[config.mk]
export PLATFORM = ihp-sg13g2
export DESIGN_NAME = boa_pwr_seq
export DESIGN_NICKNAME = d
export VERILOG_FILES = /design/src/rtl/boa_pwr_seq.sv
export SDC_FILE = /design/constraint.sdc
export NUM_CORES = 1
export LEC_CHECK = 0
export ABC_AREA = 1
export BUFFER_PORTS_ARGS = -buffer_cell sg13g2_buf_2
export CAP_MARGIN = 40
export CORE_MARGIN = 20
export CORE_UTILIZATION = 58
export DETAILED_ROUTE_END_ITERATION = 8
export PLACE_DENSITY_LB_ADDON = 0.15
export SYNTH_ARGS = -nofsm -noshare
export SYNTH_HDL_FRONTEND = slang
export SYNTH_SLANG_ARGS = --single-unit
[constraint.sdc]
create_clock -name clk -period 1.81 [get_ports clk]
set_input_delay 0.0905 -clock clk [delete_from_list [all_inputs] [get_ports clk]]
set_output_delay 0.0905 -clock clk [all_outputs]
set_load 0.03 [all_outputs]
[src/rtl/boa_pwr_seq.sv]
// boa_pwr_seq: power/reset sequencer between the PMU, the board reset button
// and the CPU subsystem.
// - Debounces the raw button and arbitrates button presses, PMU reset requests
//   and PMU shutdown requests.
// - Drives core reset and core shutdown (clock gate) controls.
// - Records the cause of the most recent reset.
//
// Ports
//   clk          in   system clock; must keep running during shutdown
//   rst_n        in   synchronous reset, active low
//   btn_raw      in   raw reset button, asynchronous, active high
//   pmu_rst_req  in   PMU reset request, level
//   pmu_shdn_req in   PMU shutdown request, level
//   core_rst     out  reset to the CPU subsystem, active high
//   core_shdn    out  shutdown; the top level ORs this into the core clock gate
//   state        out  0 HOLD, 1 RUN, 2 SHDN
//   rst_cause    out  0 POR, 1 BTN, 2 SW, 3 WAKE
//
// State | meaning
// HOLD  | core held in reset for RST_HOLD cycles; press/pmu_rst_req restart it
// RUN   | core running; press > pmu_rst_req > pmu_shdn_req
// SHDN  | core clock gated; press (if WAKE_ON_BTN) or pmu_rst_req wakes it
module boa_pwr_seq #(
    parameter int DEBOUNCE_CYCLES = 250000,
    parameter int RST_HOLD        = 16,
    parameter int WAKE_ON_BTN     = 1
) (
    input  logic       clk,
    input  logic       rst_n,
    input  logic       btn_raw,
    input  logic       pmu_rst_req,
    input  logic       pmu_shdn_req,
    output logic       core_rst,
    output logic       core_shdn,
    output logic [1:0] state,
    output logic [1:0] rst_cause
);

    localparam int HW = $clog2(RST_HOLD + 1);
    localparam int DW = $clog2(DEBOUNCE_CYCLES + 1);
    localparam logic [HW-1:0] HOLD_RELOAD = HW'(RST_HOLD - 1);
    localparam logic [DW-1:0] DEB_LAST    = DW'(DEBOUNCE_CYCLES - 1);
    localparam bit WAKE_EN = (WAKE_ON_BTN != 0);

    localparam logic [1:0] CAUSE_POR  = 2'd0;
    localparam logic [1:0] CAUSE_BTN  = 2'd1;
    localparam logic [1:0] CAUSE_SW   = 2'd2;
    localparam logic [1:0] CAUSE_WAKE = 2'd3;

    typedef enum logic [1:0] {
        ST_HOLD = 2'd0,
        ST_RUN  = 2'd1,
        ST_SHDN = 2'd2
    } state_t;

    logic          sync1;
    logic          btn_s;
    logic          deb;
    logic          press;
    logic [DW-1:0] deb_cnt;

    // press is registered alongside deb so it is high exactly on the cycle
    // the debounced level first reads 1; a release never produces an event.
    always_ff @(posedge clk) begin
        if (!rst_n) begin
            sync1   <= 1'b0;
            btn_s   <= 1'b0;
            deb     <= 1'b0;
            deb_cnt <= '0;
            press   <= 1'b0;
        end else begin
            sync1 <= btn_raw;
            btn_s <= sync1;
            press <= 1'b0;
            if (btn_s == deb) begin
                deb_cnt <= '0;
            end else if (deb_cnt == DEB_LAST) begin
                deb     <= btn_s;
                deb_cnt <= '0;
                press   <= btn_s;
            end else begin
                deb_cnt <= deb_cnt + 1'b1;
            end
        end
    end

    state_t        cur_state;
    state_t        nxt_state;
    logic [HW-1:0] hold_cnt;
    logic [HW-1:0] nxt_hold;
    logic [1:0]    cause_q;
    logic [1:0]    nxt_cause;

    always_ff @(posedge clk) begin
        if (!rst_n) begin
            cur_state <= ST_HOLD;
            hold_cnt  <= HOLD_RELOAD;
            cause_q   <= CAUSE_POR;
        end else begin
            cur_state <= nxt_state;
            hold_cnt  <= nxt_hold;
            cause_q   <= nxt_cause;
        end
    end

    always_comb begin
        nxt_state = cur_state;
        nxt_hold  = hold_cnt;
        nxt_cause = cause_q;
        case (cur_state)
            ST_HOLD: begin
                // A new request while in reset restarts the hold window.
                if (press) begin
                    nxt_hold  = HOLD_RELOAD;
                    nxt_cause = CAUSE_BTN;
                end else if (pmu_rst_req) begin
                    nxt_hold  = HOLD_RELOAD;
                    nxt_cause = CAUSE_SW;
                end else if (hold_cnt == '0) begin
                    nxt_state = ST_RUN;
                end else begin
                    nxt_hold = hold_cnt - 1'b1;
                end
            end
            ST_RUN: begin
                if (press) begin
                    nxt_state = ST_HOLD;
                    nxt_hold  = HOLD_RELOAD;
                    nxt_cause = CAUSE_BTN;
                end else if (pmu_rst_req) begin
                    nxt_state = ST_HOLD;
                    nxt_hold  = HOLD_RELOAD;
                    nxt_cause = CAUSE_SW;
                end else if (pmu_shdn_req) begin
                    nxt_state = ST_SHDN;
                end
            end
            ST_SHDN: begin
                if (press && WAKE_EN) begin
                    nxt_state = ST_HOLD;
                    nxt_hold  = HOLD_RELOAD;
                    nxt_cause = CAUSE_WAKE;
                end else if (pmu_rst_req) begin
                    nxt_state = ST_HOLD;
                    nxt_hold  = HOLD_RELOAD;
                    nxt_cause = CAUSE_SW;
                end
            end
            default: begin
                nxt_state = ST_HOLD;
                nxt_hold  = HOLD_RELOAD;
            end
        endcase
    end

    assign core_rst  = (cur_state == ST_HOLD);
    assign core_shdn = (cur_state == ST_SHDN);
    assign state     = cur_state;
    assign rst_cause = cause_q;

endmodule

Word-level counts from Yosys, hierarchy flattened
Index checks and enable logic that the tools add are counted.

operators by class
  mux-type cells = 19
  bitwise logic cells = 3
  add/sub/neg operators = 2
  equality and inequality tests = 11
  reductions and logical operators = 10

operators with widths
  kind                   count
  $mux 5                 5
  $mux 2                 11
  $add 18x1->18 const B  1
  $eq 18x18->1 const B   1
  $pmux 5 s2             1
  $ne 4x4->1 const B     2
  $pmux 2 s3             1
  $reduce_or 3->1        2
  $logic_not 5->1        1
  $reduce_and 5->1       1
  $sub 5x1->5 const B    1
  $ne 2x2->1 const B     2
  $pmux 2 s2             1
  $reduce_and 2->1       2
  $reduce_or 2->1        2
  $ne 3x1->1 const B     1
  $ne 3x2->1 const B     1
  $not 1->1              3
  $eq 2x1->1 const B     1
  $eq 2x2->1 const B     1
  $logic_not 2->1        1
  $ne 2x1->1 const B     1
  $reduce_bool 2->1      1
  $eq 1x1->1             1

word-level totals
  logic and storage cells = 53
  register bits after elaboration = 31
  input bits = 5

Depth between registers and ports, before layout
Gate-level depths: netlist of run 1.

  depth in word-level cells = 5
  depth in mapped cells = 10
  mapped depth without buffers = 10

Least setup slack after synthesis of run 1
No wires, ideal clock.

  path type = register -> register
  from = register cur_state[0], in the netlist state[0]
  to = register hold_cnt[3]
  period minus slack after synthesis = 1,343 ps
  buffers on the path = 0
  cell stages (with the launch flop) = 8
  slack = 467 ps
  required time = 1,689 ps
  arrival = 1,222 ps
  path through = dfrbpq_1 > nor2_1 > nand2_1 > nor4_1 > nor3_1 > inv_1 > o21ai_1 > nand2b_1

on the way
  elaborated cells between the ends (all ways) = 8

RTL lines
  what                        line  text
  from (decl)                 87    state_t cur_state;
  from (signal assigned)      100   cur_state <= nxt_state;
  $logic_not 2->1 (*)         --
  via core_rst                33    output logic core_rst,
  $ne 4x4->1 (no line)        --
  $reduce_and 2->1 (no line)  --
  to (signal assigned)        101   hold_cnt <= nxt_hold;
  to (decl)                   89    logic [HW-1:0] hold_cnt;

Mark *: on every way through the listed nets, which the timed path passes. The rest lies on a longest branch.
A chain may end at the register's enable or synchronous reset.

Worst setup path in the final report of run 1
  from = register deb_cnt[0]
  to = register deb_cnt[16]

on the way
  word-level cells in the longest chain between the ends = 2
  elaborated cells between the ends (all ways) = 3

ends and longest elaborated chain
  what                                                   line  text
  from (decl)                                            60    logic [DW-1:0] deb_cnt;
  from (signal assigned)                                 82    deb_cnt <= deb_cnt + 1'b1;
  branches (longest 2 deep; another with $add 18x1->18)  --

Several ways; the timed one is not identified.

==> results of run 1 <==
[kinds of logic after synthesis]
| logic type | after synthesis |
|---|---|
| simple gates | 92 |
| compound gates | 14 |
| xor+xnor | 1 |
| flops | 31 |
| other cells | 1 |
| buf+inv | 37 |
[metal layers]
layer	routed length [um]	up-vias	track usage (%)
Metal5	0	-	0
Metal4	124	0	0.162
Metal3	1520	27	7.35
Metal2	2120	490	13.1
Metal1	-	661	-
[area by class of cell]
class,instances,share of cell area [%]
sequential,31,48.7
timing repair buffer,14,4.13
inverter,36,6.29
tie,31,7.22
clock inverter,1,0.175
clock buffer,9,2.62
multi-input combinational,107,30.8
[how the worst max path moves through the flow]
stage | from | slack (ns) | to
final | deb_cnt[0] | 0.31 | deb_cnt[16]
after global routing | deb_cnt[0] | 0.11 | deb_cnt[15]
after CTS | deb_cnt[0] | 0.31 | deb_cnt[16]
after detailed placement | deb_cnt[0] | 0.33 | deb_cnt[16]
after global placement | deb_cnt[0] | 0.41 | deb_cnt[15]
after floorplan | state[0] | 0.47 | hold_cnt[3]
[cells in the mapped netlist, drive strengths merged]
master / count
a21oi: 6
a22oi: 1
and3: 1
buf: 1
dfrbpq: 31
inv: 36
nand2: 17
nand2b: 2
nand3: 7
nand3b: 1
nand4: 2
nor2: 29
nor2b: 4
nor3: 24
nor4: 5
o21ai: 7
tiehi: 1
xnor2: 1
[sequential cells by signal, indices dropped and copies added (netlist names)]
signal     cells
deb_cnt       18
rst_cause      2
press          1
sync1          1
btn_s          1
hold_cnt       5
state          2
deb            1
[stage by stage]
stage / area, um^2 / worst slack (ns) / hold WS [ns]
floorplan: 2910 / 0.467 / 0.164
CTS: 3120 / 0.313 / 0.0403
detailed placement: 3010 / 0.331 / 0.250
global placement: 3010 / 0.408 / 0.245
global route: 3120 / 0.112 / 0.0300
finish: 3120 / 0.307 / 0.0481
[worst max-delay path, stage by stage (launching register included)]
cell and delay (ns):
dfrbpq_1 0.21, nand2_2 0.07, nor3_2 0.14, nand3_1 0.14, nor3_2 0.12, nand3_1 0.16, nor3_2 0.13, nand3_1 0.15
nor3_1 0.13, nor2b_1 0.07, nor2_2 0.05
[report_power, final]
| part | total [mW] | internal, mW | switching (mW) |
|---|---|---|---|
| combinational | 0.0312 | 0.00990 | 0.0213 |
| sequential | 0.919 | 0.918 | 0.00180 |
| clock | 0.245 | 0.0987 | 0.146 |
| total | 1.20 | 1.03 | 0.169 |
[timing repair]
action	in CTS	in global routing
hold endpoints to repair	1	0
setup buffers	0	0
hold buffers	1	0
gates resized for setup	0	0
==> results.md, run 1 <==
* Outcome: completed
* Largest family of logic cells by synthesized area: simple AND/OR/NAND/NOR gates
* Min-Delay Endpoint: hold_cnt[1]
* Final worst path period need at 1.50 ns
* Post-synthesis xor/xnor area fraction at 0.539%
* Number of diodes at 0
* Setup slack, reg-to-reg at 0.31 ns
* Total GRT Usage at 4.96%
* Fin Clk Skew at 0.00374 ns
* Yosys reg bits at 31
* CTS max path bufs at 2
* Simple-Gate Fraction of Synth Area at 30.4%
* RR Endpoint: deb_cnt[16]
* Final period utilization at 83.0%
* CTS Buf Count at 9
* Hold path startpoint: rst_n
* Yosys warns at 1
* Data required time of the worst path at 1.93 ns
* Worst rel slew slack at 90.5%
* DR DRC count at 0
* Die Span Y at 108 um
* Max FO, Critical Path at 5
* Total power draw at 1.20 mW
* Vias in the first global route at 1,156
* Wire per inst at 16.4 um
* Max-fanout violation count at 0
* Clock root cell: buf_2
* Die area at 0.0117 mm^2
* Pin count of the biggest net entering global routing at 9
* Area of the multi-input gates at 962 um^2
* RR Startpoint: deb_cnt[0]
* Final Net Count at 235
* Gr ovfl total at 0
* Vias/cell at 5.14
* Syn-to-layout area delta at 15.8%
* Least-Margin Pin Slew at 0.239 ns
* Static Leak at 88.0 nW
* Worst hold path class: in2reg
* Hold Vio Cnt, Final at 0
* Fill count at 207
* Yosys top cell area share at 56.4%
* Initial DRT Pass Iterations at 4
* Port-buffer cells at 10
* TritonCTS clock tree: done
* Mapped Cells at 176
* Total negative slack at 0 ns
* Post-synth cell types at 21
* H-tree depth at 3
* Detailed-route via count at 1,178
* Core ar. at 0.00435 mm^2
* Share of cells above drive strength 1 at 11.8%
* Skew-Pair Late Insertion Delay at 0.23 ns
* Max Clk Rate at 665 MHz
* Largest cells by area after synthesis: dfrbpq_1 (56%), inv_1 (7.3%), nor2_1 (7.3%), nor3_1 (6.4%), nand2_1 (4.3%)
* Cell taking the most area after synthesis: dfrbpq_1
* Well-Tap Cells at 0
* Antenna viol nets, final at 0
* FF+latch area at 0.00152 mm^2
* GP Congestion at 0.514
* Effective utilization at floorplan at 61.9%
* DRT iter0 DRCs at 81
* Routed wire length at 3.77 mm
* Clock-pin transition on the worst setup and hold timing paths at 0.05 ns
* CP Capture Type: register
* Number of clock sinks at 31
* Critical path startpoint category: register
* Unrepaired setup endpoints after global routing: false
* R2r worst-path depth at 10
* Hpwl dp at 2.99 mm
* VDD IR max at 0.00227 V
* Most frequent cells in the layout: inv_1 (37), dfrbpq_1 (31), tiehi (31)
* Cell area after synthesis at 0.00269 mm^2
* Setup Crit Path Kind: reg2reg
* Mean Syn Cell Area at 15.3 um^2
* Die X at 108 um
* First-pass GRT wire length at 6.44 mm
* Max-cap viol count at 0
* Initial antenna violation count at 0
* Final slew viol count at 0
* Mux share of post-synthesis cell area at 0%
* Compound-cell area share of the yosys netlist at 4.79%
* Final setup violation count at 0
* Post-Layout Cell Count at 229
* Hold path depth at 2
* IO Pins at 11
* Post-layout util at 71.7%
* CP arrival at 1.62 ns
* Sequential share of the synthesized area at 56.4%
* Commonest non-fill, non-tap cell in the layout: inv_1
* Rows at 17
* Placed insts at 218
* PwrDens at 384 mW/mm^2
No activity file was read; power rests on OpenSTA's default activity.
==> run 2, diff against run 1 <==
--- a/config.mk
+++ b/config.mk
@@ -9,7 +9,7 @@
 export BUFFER_PORTS_ARGS = -buffer_cell sg13g2_buf_2
 export CAP_MARGIN = 40
 export CORE_MARGIN = 20
-export CORE_UTILIZATION = 58
+export CORE_UTILIZATION = 53
 export DETAILED_ROUTE_END_ITERATION = 8
 export PLACE_DENSITY_LB_ADDON = 0.15
 export SYNTH_ARGS = -nofsm -noshare
==> constraint.sdc (replaced) <==
create_clock -name clk -period 1.32 [get_ports clk]
set_input_delay 0.066 -clock clk [delete_from_list [all_inputs] [get_ports clk]]
set_output_delay 0.066 -clock clk [all_outputs]
set_load 0.03 [all_outputs]
==> results.md, run 2 (synthesis results as in run 1) <==
* Failing checks: negative setup slack
* Setup Crit Path Kind: reg2reg
* TritonCTS clock tree: done
* CP Capture Type: register
* Worst hold path class: in2reg
* Reg with most FFs: deb_cnt
* Fin Clk Skew at 0.00380 ns (+0.0000564 ns)
* Total negative slack at -0.0215 ns (-0.0215 ns)
* Port-buffer cells at 10 (unchanged)
* Crit path depth at 11 (+1)
* Clock-pin transition on the worst setup and hold timing paths at 0.04 ns (about the same)
* Pin count of the biggest net entering global routing at 9 (unchanged)
* Wire per inst at 16.5 um (about the same)
* DR DRC count at 0 (unchanged)
* Static Leak at 106 nW (+21%)
* Max FO, Critical Path at 3 (-2)
* CP bufs+invs at 3 (+3)
* Data required time of the worst path at 1.42 ns (-0.51 ns)
* Vias/cell at 5.12 (-0.46%)
* Max-cap viol count at 0 (unchanged)
* PwrDens at 528 mW/mm^2 (+38%)
* CTS max path bufs at 2 (unchanged)
* Effective utilization at floorplan at 55.7% (-6.2 points)
* Delay-heaviest family, CP: simple AND/OR/NAND/NOR gates
* Max-fanout violation count at 0 (unchanged)
* Most frequent cells in the layout: inv_1 (35), tiehi (31), dfrbpq_1 (28)
* IO Pins at 11 (unchanged)
* Setup slack, reg-to-reg at -0.02 ns (-0.32 ns)
* Critical path startpoint category: register
* Well-Tap Cells at 0 (unchanged)
* Routed wire length at 4.10 mm (+8.8%)
* Final setup violation count at 2 (+2)
* Commonest non-fill, non-tap cell in the layout: inv_1
* Initial DRT Pass Iterations at 4 (unchanged)
* Worst rel slew slack at 93.6% (+3.1 points)
* Crit path launch: deb_cnt[3]
* Grt Metal4 use at 0% (-0.16 points)
* GRT Metal3 Usage at 7.36% (+0.011 points)
* Critical Path, Cell by Cell: inv_1 > nor3_2 > nand3_1 > nor3_2 > nand3_1 > nor3_2 > nand3_1 > buf_4 > buf_1 > o21ai_1 > a21oi_1
* R2r worst-path depth at 11 (+1)
* Max Clk Rate at 749 MHz (+13%)
* Final Net Count at 255 (+8.5%)
* GP Congestion at 0.481 (-6.5%)
* RR Endpoint: deb_cnt[17]
* Metal2 GRT Util at 13.1% (-0.017 points)
* Syn-to-layout area delta at 25.5%
* Total power draw at 1.78 mW (+49%)
* RR Startpoint: deb_cnt[3]
* Least-Margin Pin Slew at 0.161 ns (-0.0781 ns)
* Number of diodes at 0 (unchanged)
* DRT iter0 DRCs at 106 (+31%)
* CP max-delay cell: dfrbpq_1
* Hold Vio Cnt, Final at 0 (unchanged)
* GRT busiest layer: Metal2
* Gr ovfl total at 0 (unchanged)
* CTS Buf Count at 9 (unchanged)
* Die X at 111 um (+2.9%)
* Number of clock sinks at 31 (unchanged)
* Number of flip-flops in the largest register at 18 (unchanged)
* Unrepaired setup endpoints after global routing: true
* Largest regs: deb_cnt: 18 flops, hold_cnt: 5 flops
* First-pass GRT wire length at 6.79 mm (+5.5%)
* Initial antenna violation count at 0 (unchanged)
* Core ar. at 0.00483 mm^2 (+11%)
* Rows at 18 (+1)
* Final period utilization at 101% (+18 points)
* Detailed-route via count at 1,275 (+8.2%)
* CP max stage delay at 0.19 ns (-0.02 ns)
* Clock root cell: buf_4
* Final slew viol count at 0 (unchanged)
* Hpwl dp at 2.87 mm (-4.0%)
* CP arrival at 1.43 ns (-0.19 ns)
* VDD IR max at 0.00385 V (+70%)
* Critical Path End: deb_cnt[17]
* H-tree depth at 3 (unchanged)
* Vias in the first global route at 1,264 (+9.3%)
* Skew-Pair Late Insertion Delay at 0.22 ns (about the same)
* PnR worst setup slack at -0.0157 ns (-0.323 ns)
* Share of cells above drive strength 1 at 16.5% (+4.7 points)
* Final worst path period need at 1.34 ns (-0.167 ns)
* Total GRT Usage at 4.92% (-0.037 points)
* Fill count at 228 (+10%)
* Outcome: finished with violations
* Die area at 0.0124 mm^2 (+5.9%)
* Die Span Y at 111 um (+2.9%)
* Antenna viol nets, final at 0 (unchanged)
==> run 2: changes by cell type in the layout (fill, tap and decap cells not counted) <==
cell,previous run,this run
buf_4,0,10
nor3_2,5,9
buf_1,3,21
nor2_2,2,4
nor3_1,19,15
nor2_1,27,25
dfrbpq_1,31,28
dfrbpq_2,0,3
nor4_1,5,4
inv_2,0,2
inv_1,37,35
buf_2,19,11
nor4_2,0,1
==> run 2: layout make-up <==
| class | instances | area [um^2] | area share (%) |
|---|---|---|---|
| tie | 31 | 225 | 6.66 |
| sequential | 31 | 1520 | 45.1 |
| inverter | 36 | 200 | 5.91 |
| multi-input combinational | 107 | 1010 | 29.9 |
| clock buffer | 9 | 131 | 3.87 |
| timing repair buffer | 34 | 283 | 8.38 |
| clock inverter | 1 | 5.44 | 0.161 |
==> run 2: repair_timing <==
action,4_1_cts,5_1_grt
endpoints found under the hold margin,1,0
gates resized for setup,1,11
hold buffers,1,0
pin swaps,1,3
setup endpoints to repair,2,22
setup buffers,10,7
==> run 2: where the power goes <==
group          switching [mW]  internal (mW)
registers             0.00247           1.26
clock network           0.220          0.251
logic                  0.0304         0.0144
==> run 2: stage by stage <==
stage | cells | utilization, % | worst slack, ns | area, um^2 | hold slack, ns
final | 249 | 69.9 | -0.0157 | 3380 | 0.0263
after global routing | 249 | 69.9 | -0.142 | 3380 | 0.0168
after CTS | 245 | 68.0 | -0.00770 | 3290 | 0.0191
after detailed placement | 224 | 63.3 | -0.0150 | 3060 | 0.215
after global placement | 224 | 63.3 | 0.0256 | 3060 | 0.215
after floorplan | 206 | - | 0.0372 | 2910 | 0.139
==> run 2: worst min path at each step <==
| stage | startpoint | to | slack (ns) | cells after the start |
|---|---|---|---|---|
| 6_report | pmu_shdn_req | state[1] | 0.03 | 3 |
| 2_1_floorplan | rst_n | hold_cnt[1] | 0.14 | 1 |
| 3_5_place_dp | btn_raw | sync1 | 0.22 | 3 |
| 5_1_grt | pmu_shdn_req | state[1] | 0.02 | 3 |
| 4_1_cts | pmu_shdn_req | state[1] | 0.02 | 3 |
| 3_3_place_gp | btn_raw | sync1 | 0.22 | 3 |
==> run 2: worst reg2reg max path: cells and delay by family (launching register included) <==
kind            cells  stage delay [ns]
flops               1             0.19
buf+inv             3             0.21
simple gates        6             0.71
compound gates      2             0.12
==> run 2: layer usage <==
metal / vias up / wire length [um] / share of wire (%)
Metal1: 701 / - / -
Metal2: 545 / 2350 / 57
Metal3: 27 / 1660 / 41
Metal4: 2 / 83 / 2.0
Metal5: - / 4 / 0.098
==> run 3, diff against run 2 <==
--- a/config.mk
+++ b/config.mk
@@ -11,7 +11,7 @@
 export CORE_MARGIN = 20
 export CORE_UTILIZATION = 53
 export DETAILED_ROUTE_END_ITERATION = 8
-export PLACE_DENSITY_LB_ADDON = 0.15
+export PLACE_DENSITY_LB_ADDON = 0.2
 export SYNTH_ARGS = -nofsm -noshare
 export SYNTH_HDL_FRONTEND = slang
 export SYNTH_SLANG_ARGS = --single-unit
==> results.md, run 3 (synthesis results as in run 1) <==
* VDD IR max at 0.00264 V (-32%)
* Number of clock sinks at 31 (unchanged)
* Outcome: finished with violations
* Core ar. at 0.00483 mm^2 (unchanged)
* Max FO, Critical Path at 3 (unchanged)
* Max Clk Rate at 743 MHz (-0.77%)
* Final period utilization at 102% (+0.78 points)
* Pin count of the biggest net entering global routing at 9 (unchanged)
* Largest regs: deb_cnt: 18 flops, hold_cnt: 5 flops
* Metal2 GRT Util at 12.5% (-0.63 points)
* DRT iter0 DRCs at 45 (-58%)
* Die area at 0.0124 mm^2 (unchanged)
* Clock root cell: buf_4
* GRT busiest layer: Metal2
* Antenna viol nets, final at 0 (unchanged)
* DR DRC count at 0 (unchanged)
* Effective utilization at floorplan at 55.7% (unchanged)
* Vias/cell at 5.03 (-1.8%)
* Number of flip-flops in the largest register at 18 (unchanged)
* Unrepaired setup endpoints after global routing: true
* Least-Margin Pin Slew at 0.165 ns (+0.00345 ns)
* Setup Crit Path Kind: reg2reg
* Initial antenna violation count at 0 (unchanged)
* CTS Buf Count at 9 (unchanged)
* Hpwl dp at 2.93 mm (+2.1%)
* Routed wire length at 3.85 mm (-6.0%)
* PnR worst setup slack at -0.0260 ns (-0.0103 ns)
* Die X at 111 um (unchanged)
* H-tree depth at 3 (unchanged)
* Initial DRT Pass Iterations at 4 (unchanged)
* Critical path startpoint category: register
* Total GRT Usage at 4.75% (-0.17 points)
* Most frequent cells in the layout: inv_1 (36), tiehi (31), dfrbpq_1 (29)
* Worst hold path class: in2reg
* CP arrival at 1.44 ns (about the same)
* Skew-Pair Late Insertion Delay at 0.21 ns (about the same)
* IO Pins at 11 (unchanged)
* Number of diodes at 0 (unchanged)
* Final worst path period need at 1.35 ns (+0.0103 ns)
* Data required time of the worst path at 1.41 ns (about the same)
* Gr ovfl total at 0 (unchanged)
* TritonCTS clock tree: done
* Final Net Count at 247 (-3.1%)
* GRT Metal3 Usage at 7.24% (-0.12 points)
* GP Congestion at 0.485 (+0.83%)
* Rows at 18 (unchanged)
* Vias in the first global route at 1,254 (-0.79%)
* Failing checks: negative setup slack
* Well-Tap Cells at 0 (unchanged)
* Share of cells above drive strength 1 at 14.5% (-1.9 points)
* PwrDens at 536 mW/mm^2 (+1.6%)
* Grt Metal4 use at 0% (unchanged)
* Static Leak at 107 nW (+0.88%)
* CP Capture Type: register
* Hold Vio Cnt, Final at 0 (unchanged)
* Fin Clk Skew at 0.00282 ns (-0.000976 ns)
* Die Span Y at 111 um (unchanged)
* Max-fanout violation count at 0 (unchanged)
* Post-Place Cell Area at 0.00306 mm^2 (about the same)
* Wire per inst at 16.0 um (-2.9%)
* Worst rel slew slack at 93.4% (-0.14 points)
* First-pass GRT wire length at 6.55 mm (-3.5%)
* Max-cap viol count at 0 (unchanged)
* Total power draw at 1.76 mW (-1.0%)
* Final slew viol count at 0 (unchanged)
* Clock-pin transition on the worst setup and hold timing paths at 0.03 ns (about the same)
* Final instance area at 0.00329 mm^2 (-2.6%)
* Port-buffer cells at 10 (unchanged)
* Syn-to-layout area delta at 22.3%
* Commonest non-fill, non-tap cell in the layout: inv_1
* Reg with most FFs: deb_cnt
* Hold path depth at 3 (unchanged)
* R2r worst-path depth at 10 (-1)
* Final setup violation count at 2 (unchanged)
* Detailed-route via count at 1,212 (-4.9%)
* CTS max path bufs at 2 (unchanged)
==> run 3: through the flow <==
stage | utilization [%] | TNS [ns] | worst slack (ns) | std cells | hold slack, ns
floorplan | - | 0 | 0.0372 | 206 | 0.139
global placement | 63.4 | 0 | 0.0391 | 224 | 0.215
detailed placement | 63.4 | 0 | 0.00351 | 224 | 0.220
CTS | 67.0 | 0 | 0.00566 | 238 | 0.0263
global route | 68.1 | -0.681 | -0.139 | 241 | 0.0144
finish | 68.1 | -0.0355 | -0.0260 | 241 | 0.0389
==> run 3: worst max-delay path: stages (launching register included) <==
cell	delay, ns
dfrbpq_2	0.19
nand2_2	0.06
nor3_2	0.10
nand3_1	0.15
nor3_2	0.10
nand3_1	0.13
nor3_2	0.11
nand3_1	0.17
nor2_1	0.11
nor2_1	0.06
nor2_2	0.05
==> run 3: timing repair <==
| action | in CTS | in global routing |
|---|---|---|
| pin swaps | 1 | 2 |
| hold buffers | 1 | 0 |
| gates cloned | 0 | 0 |
| setup endpoints to repair | 1 | 16 |
| endpoints found under the hold margin | 1 | 0 |
| setup buffers | 3 | 3 |
| gates resized for setup | 0 | 6 |
==> run 3: final timing paths <==
path                                    from  slack [ns]     endpoint
worst min-delay path            pmu_shdn_req        0.04     state[1]
worst max-delay path              deb_cnt[1]       -0.03  deb_cnt[15]
worst max register to register    deb_cnt[1]       -0.03  deb_cnt[15]
worst min register to register         sync1        0.27        btn_s
==> run 3: layout make-up <==
| class | count | area [um^2] |
|---|---|---|
| Sequential cell | 31 | 1520 |
| Tie cell | 31 | 225 |
| Timing Repair Buffer | 26 | 218 |
| Multi-Input combinational cell | 107 | 991 |
| Inverter | 36 | 198 |
| Clock buffer | 9 | 131 |
| Clock inverter | 1 | 5.44 |
| Fill cell | 243 | 1540 |
==> run 3: report_power, final <==
group	switching [mW]	internal (mW)
clock	0.203	0.251
combinational	0.0294	0.0142
sequential	0.00263	1.26
==> run 3: routing by layer <==
| layer | share of wire [%] | wire length (um) |
|---|---|---|
| Metal2 | 57 | 2190 |
| Metal3 | 42 | 1620 |
| Metal4 | 1.2 | 46 |
| Metal5 | 0 | 0 |
